===== src/rtl/vga_sync_detect_pkg.sv =====
// Shared 800x600@72 timing constants, counter widths, detector state encoding and
// saturating-counter helpers for the VGA sync detector.
package vga_sync_detect_pkg;

    // 800x600@72: 50 MHz pixel clock, 1040 x 666 total.
    localparam int VGA_H_VISIBLE     = 800;
    localparam int VGA_H_FRONT_PORCH = 56;
    localparam int VGA_H_SYNC        = 120;
    localparam int VGA_H_BACK_PORCH  = 64;
    localparam int VGA_H_PIXELS      = VGA_H_VISIBLE + VGA_H_FRONT_PORCH + VGA_H_SYNC + VGA_H_BACK_PORCH;
    localparam int VGA_V_VISIBLE     = 600;
    localparam int VGA_V_FRONT_PORCH = 37;
    localparam int VGA_V_SYNC        = 6;
    localparam int VGA_V_BACK_PORCH  = 23;
    localparam int VGA_V_PIXELS      = VGA_V_VISIBLE + VGA_V_FRONT_PORCH + VGA_V_SYNC + VGA_V_BACK_PORCH;

    localparam int DEF_LOCK_LINES = 4;
    localparam int DEF_H_TOL      = 0;

    // Published measurements are 11 bits; the line counter carries one extra bit so
    // the missing-sync watchdog at 2*H_PIXELS (2080) is reachable.
    localparam int CNT_W  = 11;
    localparam int LINE_W = CNT_W + 1;
    localparam int GOOD_W = 8;

    localparam logic [CNT_W-1:0]  CNT_MAX  = '1;
    localparam logic [LINE_W-1:0] LINE_MAX = '1;

    typedef enum logic [1:0] {
        ST_SEARCH = 2'd0,
        ST_CHECK  = 2'd1,
        ST_LOCKED = 2'd2
    } det_state_e;

    function automatic logic [CNT_W-1:0] cnt_inc(input logic [CNT_W-1:0] v);
        return (v == CNT_MAX) ? v : v + 1'b1;
    endfunction

    function automatic logic [LINE_W-1:0] line_inc(input logic [LINE_W-1:0] v);
        return (v == LINE_MAX) ? v : v + 1'b1;
    endfunction

    function automatic logic [CNT_W-1:0] clamp_meas(input logic [LINE_W-1:0] v);
        return (v > {1'b0, CNT_MAX}) ? CNT_MAX : v[CNT_W-1:0];
    endfunction

endpackage


===== src/rtl/vga_sync_detect_sync_edge_det.sv =====
// Two-flop synchronizer for an asynchronous sync input followed by a registered
// rising-edge pulse; the pulse appears three clocks after the input rises.
module sync_edge_det (
    input  logic clk,
    input  logic rst,
    input  logic async_i,
    output logic edge_o
);

    logic [2:0] sync_q;
    logic       edge_q;

    always_ff @(posedge clk or posedge rst) begin
        if (rst) begin
            sync_q <= '0;
            edge_q <= 1'b0;
        end else begin
            sync_q <= {sync_q[1:0], async_i};
            edge_q <= sync_q[1] & ~sync_q[2];
        end
    end

    assign edge_o = edge_q;

endmodule


===== src/rtl/vga_sync_detect.sv =====
// VGA timing receiver: measures line/frame periods from h/v sync, locks onto nominal
// timing and regenerates x/y/display_en. Define VGA_SYNC_DETECT_STATS_EN for lock_loss_cnt.
module vga_sync_detect
    import vga_sync_detect_pkg::*;
#(
    parameter int H_VISIBLE     = VGA_H_VISIBLE,
    parameter int H_PIXELS      = VGA_H_PIXELS,
    parameter int H_FRONT_PORCH = VGA_H_FRONT_PORCH,
    parameter int V_VISIBLE     = VGA_V_VISIBLE,
    parameter int V_PIXELS      = VGA_V_PIXELS,
    parameter int V_FRONT_PORCH = VGA_V_FRONT_PORCH,
    parameter int LOCK_LINES    = DEF_LOCK_LINES,
    parameter int H_TOL         = DEF_H_TOL
) (
    input  logic             clk,
    input  logic             rst,
    input  logic             h_sync_in,
    input  logic             v_sync_in,
    output logic             locked,
    output logic             display_en,
    output logic [CNT_W-1:0] x_pos,
    output logic [CNT_W-1:0] y_pos,
    output logic             frame_start,
    output logic [CNT_W-1:0] h_meas,
    output logic [CNT_W-1:0] v_meas
`ifdef VGA_SYNC_DETECT_STATS_EN
    ,
    output logic [15:0]      lock_loss_cnt
`endif
);

    localparam int H_LEAD = H_PIXELS - H_VISIBLE - H_FRONT_PORCH;
    localparam int V_LEAD = V_PIXELS - V_VISIBLE - V_FRONT_PORCH;

    localparam logic [LINE_W-1:0] H_LEAD_L    = LINE_W'(H_LEAD);
    localparam logic [LINE_W-1:0] H_END_L     = LINE_W'(H_LEAD + H_VISIBLE);
    localparam logic [LINE_W-1:0] H_MIN_L     = LINE_W'(H_PIXELS - H_TOL);
    localparam logic [LINE_W-1:0] H_MAX_L     = LINE_W'(H_PIXELS + H_TOL);
    localparam logic [LINE_W-1:0] H_TIMEOUT_L = LINE_W'(2 * H_PIXELS);
    localparam logic [CNT_W-1:0]  H_LEAD_C    = CNT_W'(H_LEAD);
    localparam logic [CNT_W-1:0]  V_LEAD_C    = CNT_W'(V_LEAD);
    localparam logic [CNT_W-1:0]  V_END_C     = CNT_W'(V_LEAD + V_VISIBLE);
    localparam logic [CNT_W-1:0]  V_PIX_C     = CNT_W'(V_PIXELS);
    localparam logic [GOOD_W-1:0] LOCK_C      = GOOD_W'(LOCK_LINES);

    logic h_edge, v_edge;

    sync_edge_det u_h_edge (.clk(clk), .rst(rst), .async_i(h_sync_in), .edge_o(h_edge));
    sync_edge_det u_v_edge (.clk(clk), .rst(rst), .async_i(v_sync_in), .edge_o(v_edge));

    logic [LINE_W-1:0] h_cnt_q, h_cnt_d, h_len;
    logic [CNT_W-1:0]  v_cnt_q, v_cnt_d, f_len;
    logic [CNT_W-1:0]  h_meas_q, h_meas_d, v_meas_q, v_meas_d;
    logic              v_arm_q, v_arm_d;
    logic              frame_end, line_good, frame_good, timeout;

    // A v-edge only arms the line reset; the h-edge that follows closes the frame,
    // so an h-edge in the same cycle still counts as the old frame's last line.
    always_comb begin
        h_len      = line_inc(h_cnt_q);
        f_len      = cnt_inc(v_cnt_q);
        frame_end  = h_edge & v_arm_q;
        line_good  = (h_len >= H_MIN_L) && (h_len <= H_MAX_L);
        frame_good = (f_len == V_PIX_C);
        timeout    = !h_edge && (h_len == H_TIMEOUT_L);
        h_cnt_d    = h_edge ? '0 : h_len;
        h_meas_d   = h_edge ? clamp_meas(h_len) : h_meas_q;
        v_cnt_d    = v_cnt_q;
        v_meas_d   = v_meas_q;
        if (h_edge) begin
            if (v_arm_q) begin
                v_cnt_d  = '0;
                v_meas_d = f_len;
            end else begin
                v_cnt_d  = f_len;
            end
        end
        v_arm_d = v_edge | (v_arm_q & ~h_edge);
    end

    always_ff @(posedge clk or posedge rst) begin
        if (rst) begin
            h_cnt_q  <= '0;
            v_cnt_q  <= '0;
            h_meas_q <= '0;
            v_meas_q <= '0;
            v_arm_q  <= 1'b0;
        end else begin
            h_cnt_q  <= h_cnt_d;
            v_cnt_q  <= v_cnt_d;
            h_meas_q <= h_meas_d;
            v_meas_q <= v_meas_d;
            v_arm_q  <= v_arm_d;
        end
    end

    det_state_e        state_q, state_d;
    logic [GOOD_W-1:0] good_q, good_d, good_inc;
    logic              armed_q, armed_d;

    // CHECK: after LOCK_LINES good lines the next frame boundary arms the frame check,
    // so the frame that decides lock is observed from its first line.
    always_comb begin
        state_d  = state_q;
        good_d   = good_q;
        armed_d  = armed_q;
        good_inc = (good_q >= LOCK_C) ? good_q : good_q + 1'b1;
        unique case (state_q)
            ST_SEARCH: begin
                if (h_edge && line_good) begin
                    state_d = ST_CHECK;
                    good_d  = 8'd1;
                    armed_d = 1'b0;
                end
            end
            ST_CHECK: begin
                if (h_edge) begin
                    if (!line_good) begin
                        state_d = ST_SEARCH;
                        good_d  = '0;
                        armed_d = 1'b0;
                    end else begin
                        good_d = good_inc;
                        if (frame_end && (good_inc >= LOCK_C)) begin
                            if (armed_q && frame_good) state_d = ST_LOCKED;
                            else                       armed_d = 1'b1;
                        end
                    end
                end
            end
            ST_LOCKED: begin
                if ((h_edge && (!line_good || (frame_end && !frame_good))) || timeout) begin
                    state_d = ST_SEARCH;
                    good_d  = '0;
                    armed_d = 1'b0;
                end
            end
            default: begin
                state_d = ST_SEARCH;
                good_d  = '0;
                armed_d = 1'b0;
            end
        endcase
    end

    logic             locked_q, display_en_q, frame_start_q;
    logic [CNT_W-1:0] x_pos_q, y_pos_q;
    logic             lock_d, in_window;

    assign lock_d    = (state_d == ST_LOCKED);
    assign in_window = (h_cnt_q >= H_LEAD_L) && (h_cnt_q < H_END_L) &&
                       (v_cnt_q >= V_LEAD_C) && (v_cnt_q < V_END_C);

`ifdef VGA_SYNC_DETECT_STATS_EN
    logic [15:0] lock_loss_q;
`endif

    always_ff @(posedge clk or posedge rst) begin
        if (rst) begin
            state_q       <= ST_SEARCH;
            good_q        <= '0;
            armed_q       <= 1'b0;
            locked_q      <= 1'b0;
            display_en_q  <= 1'b0;
            frame_start_q <= 1'b0;
            x_pos_q       <= '0;
            y_pos_q       <= '0;
`ifdef VGA_SYNC_DETECT_STATS_EN
            lock_loss_q   <= '0;
`endif
        end else begin
            state_q  <= state_d;
            good_q   <= good_d;
            armed_q  <= armed_d;
            locked_q <= lock_d;
            if (lock_d && in_window) begin
                display_en_q  <= 1'b1;
                frame_start_q <= (h_cnt_q == H_LEAD_L) && (v_cnt_q == V_LEAD_C);
                x_pos_q       <= h_cnt_q[CNT_W-1:0] - H_LEAD_C;
                y_pos_q       <= v_cnt_q - V_LEAD_C;
            end else begin
                display_en_q  <= 1'b0;
                frame_start_q <= 1'b0;
                x_pos_q       <= '0;
                y_pos_q       <= '0;
            end
`ifdef VGA_SYNC_DETECT_STATS_EN
            if (state_q == ST_LOCKED && state_d == ST_SEARCH && lock_loss_q != 16'hFFFF)
                lock_loss_q <= lock_loss_q + 16'd1;
`endif
        end
    end

    assign locked      = locked_q;
    assign display_en  = display_en_q;
    assign frame_start = frame_start_q;
    assign x_pos       = x_pos_q;
    assign y_pos       = y_pos_q;
    assign h_meas      = h_meas_q;
    assign v_meas      = v_meas_q;
`ifdef VGA_SYNC_DETECT_STATS_EN
    assign lock_loss_cnt = lock_loss_q;
`endif

endmodule

===== config.mk =====
export PLATFORM = ihp-sg13g2
export DESIGN_NAME = vga_sync_detect
export DESIGN_NICKNAME = d
export VERILOG_FILES = /design/src/rtl/vga_sync_detect_pkg.sv /design/src/rtl/vga_sync_detect_sync_edge_det.sv /design/src/rtl/vga_sync_detect.sv
export SDC_FILE = /design/constraint.sdc
export NUM_CORES = 1
export LEC_CHECK = 0
export ABC_AREA = 1
export BUFFER_PORTS_ARGS = -buffer_cell sg13g2_buf_4
export CAP_MARGIN = 20
export CORE_UTILIZATION = 57
export DETAILED_ROUTE_END_ITERATION = 12
export GPL_ROUTABILITY_DRIVEN = 1
export PLACE_DENSITY_LB_ADDON = 0.15
export SYNTH_ARGS = -nofsm -noshare
export SYNTH_HDL_FRONTEND = slang
export SYNTH_HIERARCHICAL = 1
export SYNTH_SLANG_ARGS = --single-unit

===== constraint.sdc =====
create_clock -name clk -period 2.8 [get_ports clk]
set_clock_uncertainty 0.1 [all_clocks]
set_input_delay 0.42 -clock clk [delete_from_list [all_inputs] [get_ports clk]]
set_output_delay 0.42 -clock clk [all_outputs]
set_load 0.01 [all_outputs]

[Yosys cells after proc, flatten, opt, wreduce, memory -nomap -nowiden]
Index checks and enable logic that the tools add are counted.
Word-level totals
  register bits: 90
  bits of input ports: 4
  output and inout bits: 47
  logic and storage cells: 103
Operators by class
  $add $sub $neg: 5
  order comparisons: 9
  eq/ne operators: 14
  mux-type cells: 29
  bitwise operators: 8
  reduce and logical (&&, ||, !) cells: 21
Operators with widths (number)
  11-bit two-way mux: 5
  8-bit two-way mux: 5
  12-bit == test (second input constant): 2
  12-bit two-way mux: 2
  8-bit one-hot mux with 3 select lines: 1
  8-bit by 3-bit greater-or-equal comparator with 1-bit output (second input constant): 2
  12-bit by 1-bit adder with 12-bit output (second input constant): 1
  12-bit by 8-bit == test with 1-bit output (second input constant): 1
  12-bit by 11-bit greater-or-equal comparator with 1-bit output (second input constant): 1
  12-bit by 8-bit greater-or-equal comparator with 1-bit output (second input constant): 1
  12-bit by 11-bit greater-than comparator with 1-bit output (second input constant): 1
  12-bit by 11-bit <= comparator with 1-bit output (second input constant): 1
  1-bit logical AND: 12
  12-bit by 10-bit < comparator with 1-bit output (second input constant): 1
  2-bit two-way mux: 6
  11-bit by 1-bit adder with 11-bit output (second input constant): 1
  11-bit by 10-bit == test with 1-bit output (second input constant): 1
  11-bit == test (second input constant): 1
  11-bit by 5-bit == test with 1-bit output (second input constant): 1
  11-bit by 5-bit greater-or-equal comparator with 1-bit output (second input constant): 1
  11-bit by 10-bit < comparator with 1-bit output (second input constant): 1
  11-bit by 5-bit subtractor with 11-bit output (second input constant): 1
  11-bit by 8-bit subtractor with 11-bit output (second input constant): 1
  8-bit by 1-bit adder with 8-bit output (second input constant): 1
  17 further kinds: 35

[Longest topological paths before layout]
Gate-level depths: netlist of run 1.
  depth in word-level cells: 13
  depth in mapped cells: 17

[Hierarchy]
The synthesis of run 1 kept the hierarchy.
By module, submodules not included
  vga_sync_detect: times used 1, cells an instance 419, area an instance 6825.4 sq um, sequential area each 3870.1 sq um
  sync_edge_det: times used 2, cells an instance 7, area an instance 219.5 sq um, sequential area each 196.0 sq um

[Worst setup path before layout of run 1]
Ideal clock, no wire load.
  path type: register -> register
  from: register h_cnt_q[0]
  to: register x_pos_q[6], in the netlist x_pos[6]
  data arrival time: 1493 ps
  slack: 1085 ps
  cell stages (with the launch flop): 14
  path buffers: 1
  period minus slack after synthesis: 1715 ps
  cell sequence: dfrbpq_1 -> nand3_1 -> nor2_2 -> nand3_1 -> nand2_2 -> nand2_1 -> nor2_2 -> nand2_2 -> nor3_2 -> nand2_2 -> nand2_2 -> nand2_2 -> buf_8 -> a21oi_2
On the way
  word-level cells in the longest chain between the ends: 13
  elaborated cells on any way between the ends: 27
  classes of those cells: add/sub (2); order compare (4); eq/ne (3); mux (7); reduce/logical (11)
Ends and longest elaborated chain
  from (decl): line vga_sync_detect.sv:51  | logic [LINE_W-1:0] h_cnt_q, h_cnt_d, h_len;
  from (signal assigned): line vga_sync_detect.sv:89  | h_cnt_q <= h_cnt_d;
  12-bit by 1-bit adder with 12-bit output or 12-bit == test (tied branches): line vga_sync_detect_pkg.sv:40  | return (v == LINE_MAX) ? v : v + 1'b1;
  12-bit two-way mux *: line vga_sync_detect_pkg.sv:40
  12-bit by 11-bit greater-or-equal comparator with 1-bit output or 12-bit by 11-bit <= comparator with 1-bit output (tied branches): line vga_sync_detect.sv:63  | line_good = (h_len >= H_MIN_L) && (h_len <= H_MAX_L);
  1-bit logical AND: line vga_sync_detect.sv:63
  1-bit logical NOT: line vga_sync_detect.sv:132  | if ((h_edge && (!line_good || (frame_end && !frame_good))) || timeout) begin
  1-bit logical OR: line vga_sync_detect.sv:132
  1-bit logical AND: line vga_sync_detect.sv:132
  1-bit logical OR: line vga_sync_detect.sv:132
  2-bit two-way mux: line vga_sync_detect.sv:132
  2-bit one-hot mux with 3 select lines *: line vga_sync_detect.sv:108  | unique case (state_q)
  2-bit == test *: line vga_sync_detect.sv:150  | assign lock_d = (state_d == ST_LOCKED);
  net lock_d: line vga_sync_detect.sv:148  | logic lock_d, in_window;
  1-bit logical AND *: line vga_sync_detect.sv:176  | if (lock_d && in_window) begin
  11-bit two-way mux *: line vga_sync_detect.sv:176
  to (signal assigned): line vga_sync_detect.sv:179  | x_pos_q <= h_cnt_q[CNT_W-1:0] - H_LEAD_C;
  to (decl): line vga_sync_detect.sv:147  | logic [CNT_W-1:0] x_pos_q, y_pos_q;
The timed path passes the listed nets; every way through them passes the cells marked *.
A chain may end at the register's enable or synchronous reset.

[Worst setup path in the final report of run 1]
  from: register h_cnt_q[0]
  to: register y_pos_q[1], in the netlist y_pos[1]
On the way
  word-level cells in the longest chain between the ends: 13
  elaborated cells on any way between the ends: 26
  classes of those cells: add/sub (1); order compare (4); eq/ne (3); mux (7); reduce/logical (11)
Ends and longest elaborated chain
  12-bit by 1-bit adder with 12-bit output or 12-bit == test (tied branches): line vga_sync_detect_pkg.sv:40
  12-bit two-way mux *: line vga_sync_detect_pkg.sv:40
  12-bit by 11-bit greater-or-equal comparator with 1-bit output or 12-bit by 11-bit <= comparator with 1-bit output (tied branches): line vga_sync_detect.sv:63
  1-bit logical AND: line vga_sync_detect.sv:63
  1-bit logical NOT: line vga_sync_detect.sv:132
  1-bit logical OR: line vga_sync_detect.sv:132
  1-bit logical AND: line vga_sync_detect.sv:132
  1-bit logical OR: line vga_sync_detect.sv:132
  2-bit two-way mux: line vga_sync_detect.sv:132
  2-bit one-hot mux with 3 select lines *: line vga_sync_detect.sv:108
  2-bit == test *: line vga_sync_detect.sv:150
  net lock_d: line vga_sync_detect.sv:148
  1-bit logical AND *: line vga_sync_detect.sv:176
  11-bit two-way mux *: line vga_sync_detect.sv:176
  to (signal assigned): line vga_sync_detect.sv:180  | y_pos_q <= v_cnt_q - V_LEAD_C;
  to (decl): line vga_sync_detect.sv:147
Marks and branches as above.

==> results of run 1 <==
[power by group through the flow]
stage | Combinational [mW] | Clock (mW) | Sequential (mW)
floorplan | 0.0939 | 0 | 1.81
global placement | 0.184 | 0 | 1.81
detailed placement | 0.187 | 0 | 1.81
CTS | 0.187 | 0.767 | 1.79
global route | 0.205 | 0.811 | 1.79
finish | 0.184 | 0.752 | 1.79
[synth_stat cells]
library cell,number
nand2_2,8
and2_1,2
nor3_1,6
nor2_1,44
dfrbpq_1,87
nor3_2,2
xnor2_1,9
a21oi_2,7
inv_1,58
buf_1,8
nor2_2,13
nand2_1,69
a21o_1,2
tielo,1
nor4_1,3
nand2b_1,8
buf_8,2
a21oi_1,27
o21ai_1,24
mux2_1,8
a22oi_1,10
nor2b_2,5
inv_2,2
nand4_1,5
nor2b_1,5
nand3_1,18
[final cells by class]
| type | count | area share, % |
|---|---|---|
| timing repair buffer | 75 | 10.5 |
| tie | 2 | 0.171 |
| inverter | 60 | 3.88 |
| sequential | 87 | 50.1 |
| clock inverter | 9 | 0.576 |
| multi-input combinational | 275 | 30.1 |
| clock buffer | 17 | 4.61 |
[path summary, 6_finish.rpt]
kind                                     from            endpoint  slack, ps  cells past startpoint
setup / recovery                   h_cnt_q[0]            y_pos[1]        560                     14
setup reg to reg                   h_cnt_q[0]            y_pos[1]        560                     14
hold / removal                      h_sync_in  u_h_edge/sync_q[0]         70                      1
hold reg to reg            u_h_edge/sync_q[0]  u_h_edge/sync_q[1]        100                      0
max in group asynchronous                 rst            y_pos[5]       1720                      4
min in group asynchronous                 rst     u_v_edge/edge_o        260                      2
[worst max-delay path, delay by kind of cell (launching register included)]
| family | cells | cell delay, ps |
|---|---|---|
| buffers and inverters | 2 | 340 |
| AND/OR/NAND/NOR | 11 | 1350 |
| flip-flops | 1 | 240 |
| AO/OA/AOI/OAI | 1 | 80 |
[stage by stage]
step	setup WS [ps]	utilization [%]
CTS	568	69.0
global placement	673	65.5
detailed placement	582	65.5
global route	365	69.0
finish	563	69.0
floorplan	701	-
[layer usage]
layer	vias to the layer above	wire length, um	GRT usage, %
Metal1	1634	-	-
Metal2	1334	6090	19.1
Metal3	43	5150	11.8
Metal4	4	203	0.0634
Metal5	-	23	0
[cells by family (layout without fill, tap and decap cells)]
kind of cell,count (synthesis),count (layout),synth area share (%)
simple gates,188,188,21.8
flops,87,87,58.7
compound gates,70,70,9.61
xor+xnor,9,9,1.80
other cells,1,2,0.0999
buf+inv,70,161,5.99
mux,8,8,2.00
[sequential cells by signal (all words and copies together) (netlist names), 3 cells and up]
signal,flops
good_q,8
h_cnt_q,12
h_meas,11
u_h_edge/sync_q,3
u_v_edge/sync_q,3
v_cnt_q,11
v_meas,11
x_pos,10
y_pos,10
==> reports/qor.txt, run 1 <==
pins over their fanout limit: 1
Tot Pwr: 2.73 mW
Worst Hold Class: input port to flop
CTS tree: built
cts hold-fix bufs: 0
Vias/cell: 5.74
switching share of power: 16.1%
cts bufs inserted: 17
vias in the first global route: 3084
worst skew pair latency: 330 ps
CP max stage delay: 260 ps
clock slew at reported path FFs: 30 ps
share of layout cells above drive strength 1: 19.4%
Routability Congestion: 0.488
WL per Instance: 21.8 um
setup_tns: 0 ps
Final Max Tran Viols: 0
WHS: 73.7 ps
Initial Util: 59.0%
H-tree depth: 4
failing checks: fanout limit
post-route cell area: 0.00850 sq mm
Internal Power: 2.29 mW
sequential area share after synthesis: 58.7%
Clk pwr share: 27.6%
RSZ-0062 raised after global routing: no
post-synth top area share: 58.7%
initial antenna violation count: 0
chip width: 148 um
Core Rows: 29
crit-path cells: nand3_1 > nor2_2 > nand3_1 > nand2_2 > nand2_1 > nor2_2 > nand2_2 > nor3_2 > nand2_2 > nand2_2 > nand2_2 > buf_1 > buf_1 > a21oi_1
commonest non-fill, non-tap cell in the layout: dfrbpq_1
most frequent cells in the layout: 87 x dfrbpq_1, 69 x nand2_1, 67 x inv_1
Logic pwr share: 6.7%
Yosys reg bits: 87
final period utilization: 79.9%
ANT nets after route: 0
Top Ports: 51
die height: 148 um
Setup Buffers After CTS: 0
Worst Path Arrival: 2340 ps
Worst Tran Pin Value: 272 ps
endpoints failing hold: 0
crit path max-delay cell type: nand3_1
worst-path fanout max: 8
DR pass1 iterations: 4
Multi-input gate area: 0.00256 sq mm
Cell Pwr Density: 321 mW/mm^2
largest area contributor in the netlist: dfrbpq_1
top cells by area, synth: dfrbpq_1 59%, nand2_1 6.9%, nor2_1 4.4%
Core Box Area: 0.0123 sq mm
Seq pwr share: 65.7%
post-synthesis cell area: 0.00726 sq mm
crit path kind: flop to flop
global route total overflow: 0
minimum clock period: 2240 ps
GR Util All Layers: 7.54%
CP endpoint kind: flop
fmax: 447 MHz
startpoint types: flop
DR vias: 3015
WL final: 11500 um
Syn Area/Cell: 16.8 sq um
n_diodes: 0
Switching Power: 438 uW
count of non-filler cells in the finished layout: 525
largest net degree at the start of global routing: 17
input/output buffers: 48
Setup violations, final: 0
total clock sinks: 87
CTS resizes: 0
Max VDD drop: 0.00476 V
Root Driver: buf_4
synth warn: 5
drt initial violations: 207
Filler cells: 599
area delta synth->final: 17.0%
Crit path top cell by count: nand2_2
Max Cap Viol: 0
outcome: complete, but fails checks
count of different cell masters after synthesis: 26
Post-layout nets: 522
DRC viols: 0
LEAKAGE: 288 nW
Clock Tree Buf Depth: 2
Max-slew headroom: 89.1%
Critical Path RT: 2910 ps
first-pass GRT wire length: 18700 um
DP Cell Count: 499
Post-DP HPWL: 9050 um
full die area: 0.0219 sq mm
Reg area: 0.00426 sq mm
Mapped Cells: 433
placed cell area: 0.00806 sq mm
tap cell count: 0
(Power assumes the default switching activity.)
==> run 2, diff against run 1 <==
Clock period 2.8 ns to 2.2 ns, I/O delays scaled along.
==> reports/qor.txt, run 2 (synthesis results as in run 1) <==
Final Max Tran Viols: 0
total clock sinks: 87
crit path max-delay cell type: dfrbpq_1
Clk pwr share: 27.5%
worst skew pair latency: 330 ps
Internal Power: 2.91 mW
drt initial violations: 232
input/output buffers: 48
CP endpoint kind: flop
r2r startpoint: v_cnt_q[0]
Logic pwr share: 6.8%
CTS tree: built
Max VDD drop: 0.00554 V
global route total overflow: 0
pins over their fanout limit: 1
Max-slew headroom: 89.0%
commonest non-fill, non-tap cell in the layout: dfrbpq_1
Post-layout nets: 528
Seq pwr share: 65.7%
minimum clock period: 1980 ps
LEAKAGE: 289 nW
DR vias: 3121
outcome: complete, but fails checks
Top Ports: 51
share of layout cells above drive strength 1: 20.5%
largest net degree at the start of global routing: 17
Final Util: 69.7%
worst-path fanout max: 8
Max Cap Viol: 0
most frequent cells in the layout: 87 x dfrbpq_1, 68 x nand2_1, 67 x inv_1
Top reg by flops: h_cnt_q
Setup violations, final: 0
Initial Util: 59.0%
Critical Path Start: v_cnt_q[0]
area delta synth->final: 18.2%
tap cell count: 0
Worst Hold Class: flop to flop
H-tree depth: 4
ANT nets after route: 0
Worst Path Arrival: 2100 ps
Switching Power: 557 uW
clock slew at reported path FFs: 30 ps
R2R setup slack: 220 ps
min-delay src: u_h_edge/sync_q[0]
cts bufs inserted: 17
initial antenna violation count: 0
chip width: 148 um
crit-path cells: nand2_2 > nor2_2 > nand4_1 > nor2_2 > a21oi_1 > nand2_1 > nand2_1 > nand2_1 > nand2_1 > nand2_2 > nand2_2 > nand2_2 > buf_2 > nor2b_2
failing checks: fanout limit
Cell Pwr Density: 404 mW/mm^2
WL per Instance: 21.4 um
first-pass GRT wire length: 19000 um
vias in the first global route: 3195
RSZ-0062 raised after global routing: no
crit path kind: flop to flop
Root Driver: buf_4
Core Box Area: 0.0123 sq mm
Routability Congestion: 0.480
Filler cells: 569
DRC viols: 0
Vias/cell: 5.88
Critical Path RT: 2320 ps
CP max stage delay: 260 ps
crit-path leading delay family: simple AND/OR/NAND/NOR gates
startpoint types: flop
n_diodes: 0
final period utilization: 90.1%
Clock Tree Buf Depth: 2
full die area: 0.0219 sq mm
DR pass1 iterations: 4
GR Util All Layers: 7.59%
Post-DP HPWL: 8910 um
switching share of power: 16.1%
Largest register FFs: 12
WL final: 11400 um
die height: 148 um
buffers and inverters on the worst path: 1
Worst Tran Pin Value: 275 ps
Core Rows: 29
fmax: 505 MHz
setup_tns: 0 ps
endpoints failing hold: 0
## run 2: what timing repair did
item                                   4_1_cts  5_1_grt
hold buffers                                 2        0
gates resized for setup                      0        3
setup endpoints to repair                    0       22
setup buffers                                0        1
endpoints found under the hold margin        2        0
## run 2: layer usage
layer   GRT usage (%)  wire length (um)  vias up
Metal5              0                 0        -
Metal4              0               440        0
Metal3           12.2              5210       73
Metal2           18.9              5730     1405
Metal1              -                 -     1643
## run 2: worst paths after layout
| check | end | cells after the start |
|---|---|---|
| min reg2reg | u_h_edge/sync_q[1] | 0 |
| max reg2reg | x_pos[0] | 14 |
| min in group asynchronous | u_v_edge/sync_q[1] | 2 |
| max in group asynchronous | y_pos[1] | 4 |
| max | x_pos[0] | 14 |
| min | u_h_edge/sync_q[1] | 0 |
## run 2: layout make-up
cell class	instances	area [sq um]	area share, %
Tie cell	2	14.5	0.169
Timing Repair Buffer	81	969	11.3
Clock inverter	9	49.0	0.571
Inverter	60	330	3.85
Multi-Input combinational cell	275	2570	29.9
Clock buffer	17	392	4.57
Sequential cell	87	4260	49.7
## run 2: stage by stage
stage	instances	worst slack (ps)	hold WS, ps	instance area (sq um)	power [mW]
floorplan	434	191	83.6	7270	2.43
detailed placement	502	104	86.5	8090	2.54
CTS	530	93.4	101	8560	3.50
global placement	502	201	88.8	8090	2.53
finish	531	218	101	8580	3.47
global route	531	16.3	101	8580	3.59
## run 2: worst reg2reg max path: stages, from the launching register on
cell	delay, ps
dfrbpq_1	260
nand2_2	140
nor2_2	150
nand4_1	220
nor2_2	140
a21oi_1	150
nand2_1	100
nand2_1	60
nand2_1	40
nand2_1	60
nand2_2	60
nand2_2	60
nand2_2	110
buf_2	170
nor2b_2	50
## run 2: power groups by stage
stage / combinational [mW] / clock [mW] / sequential (mW)
2_1_floorplan: 0.120 / 0 / 2.31
4_1_cts: 0.239 / 0.978 / 2.28
5_1_grt: 0.263 / 1.04 / 2.29
3_3_place_gp: 0.233 / 0 / 2.30
6_report: 0.235 / 0.956 / 2.28
3_5_place_dp: 0.236 / 0 / 2.30
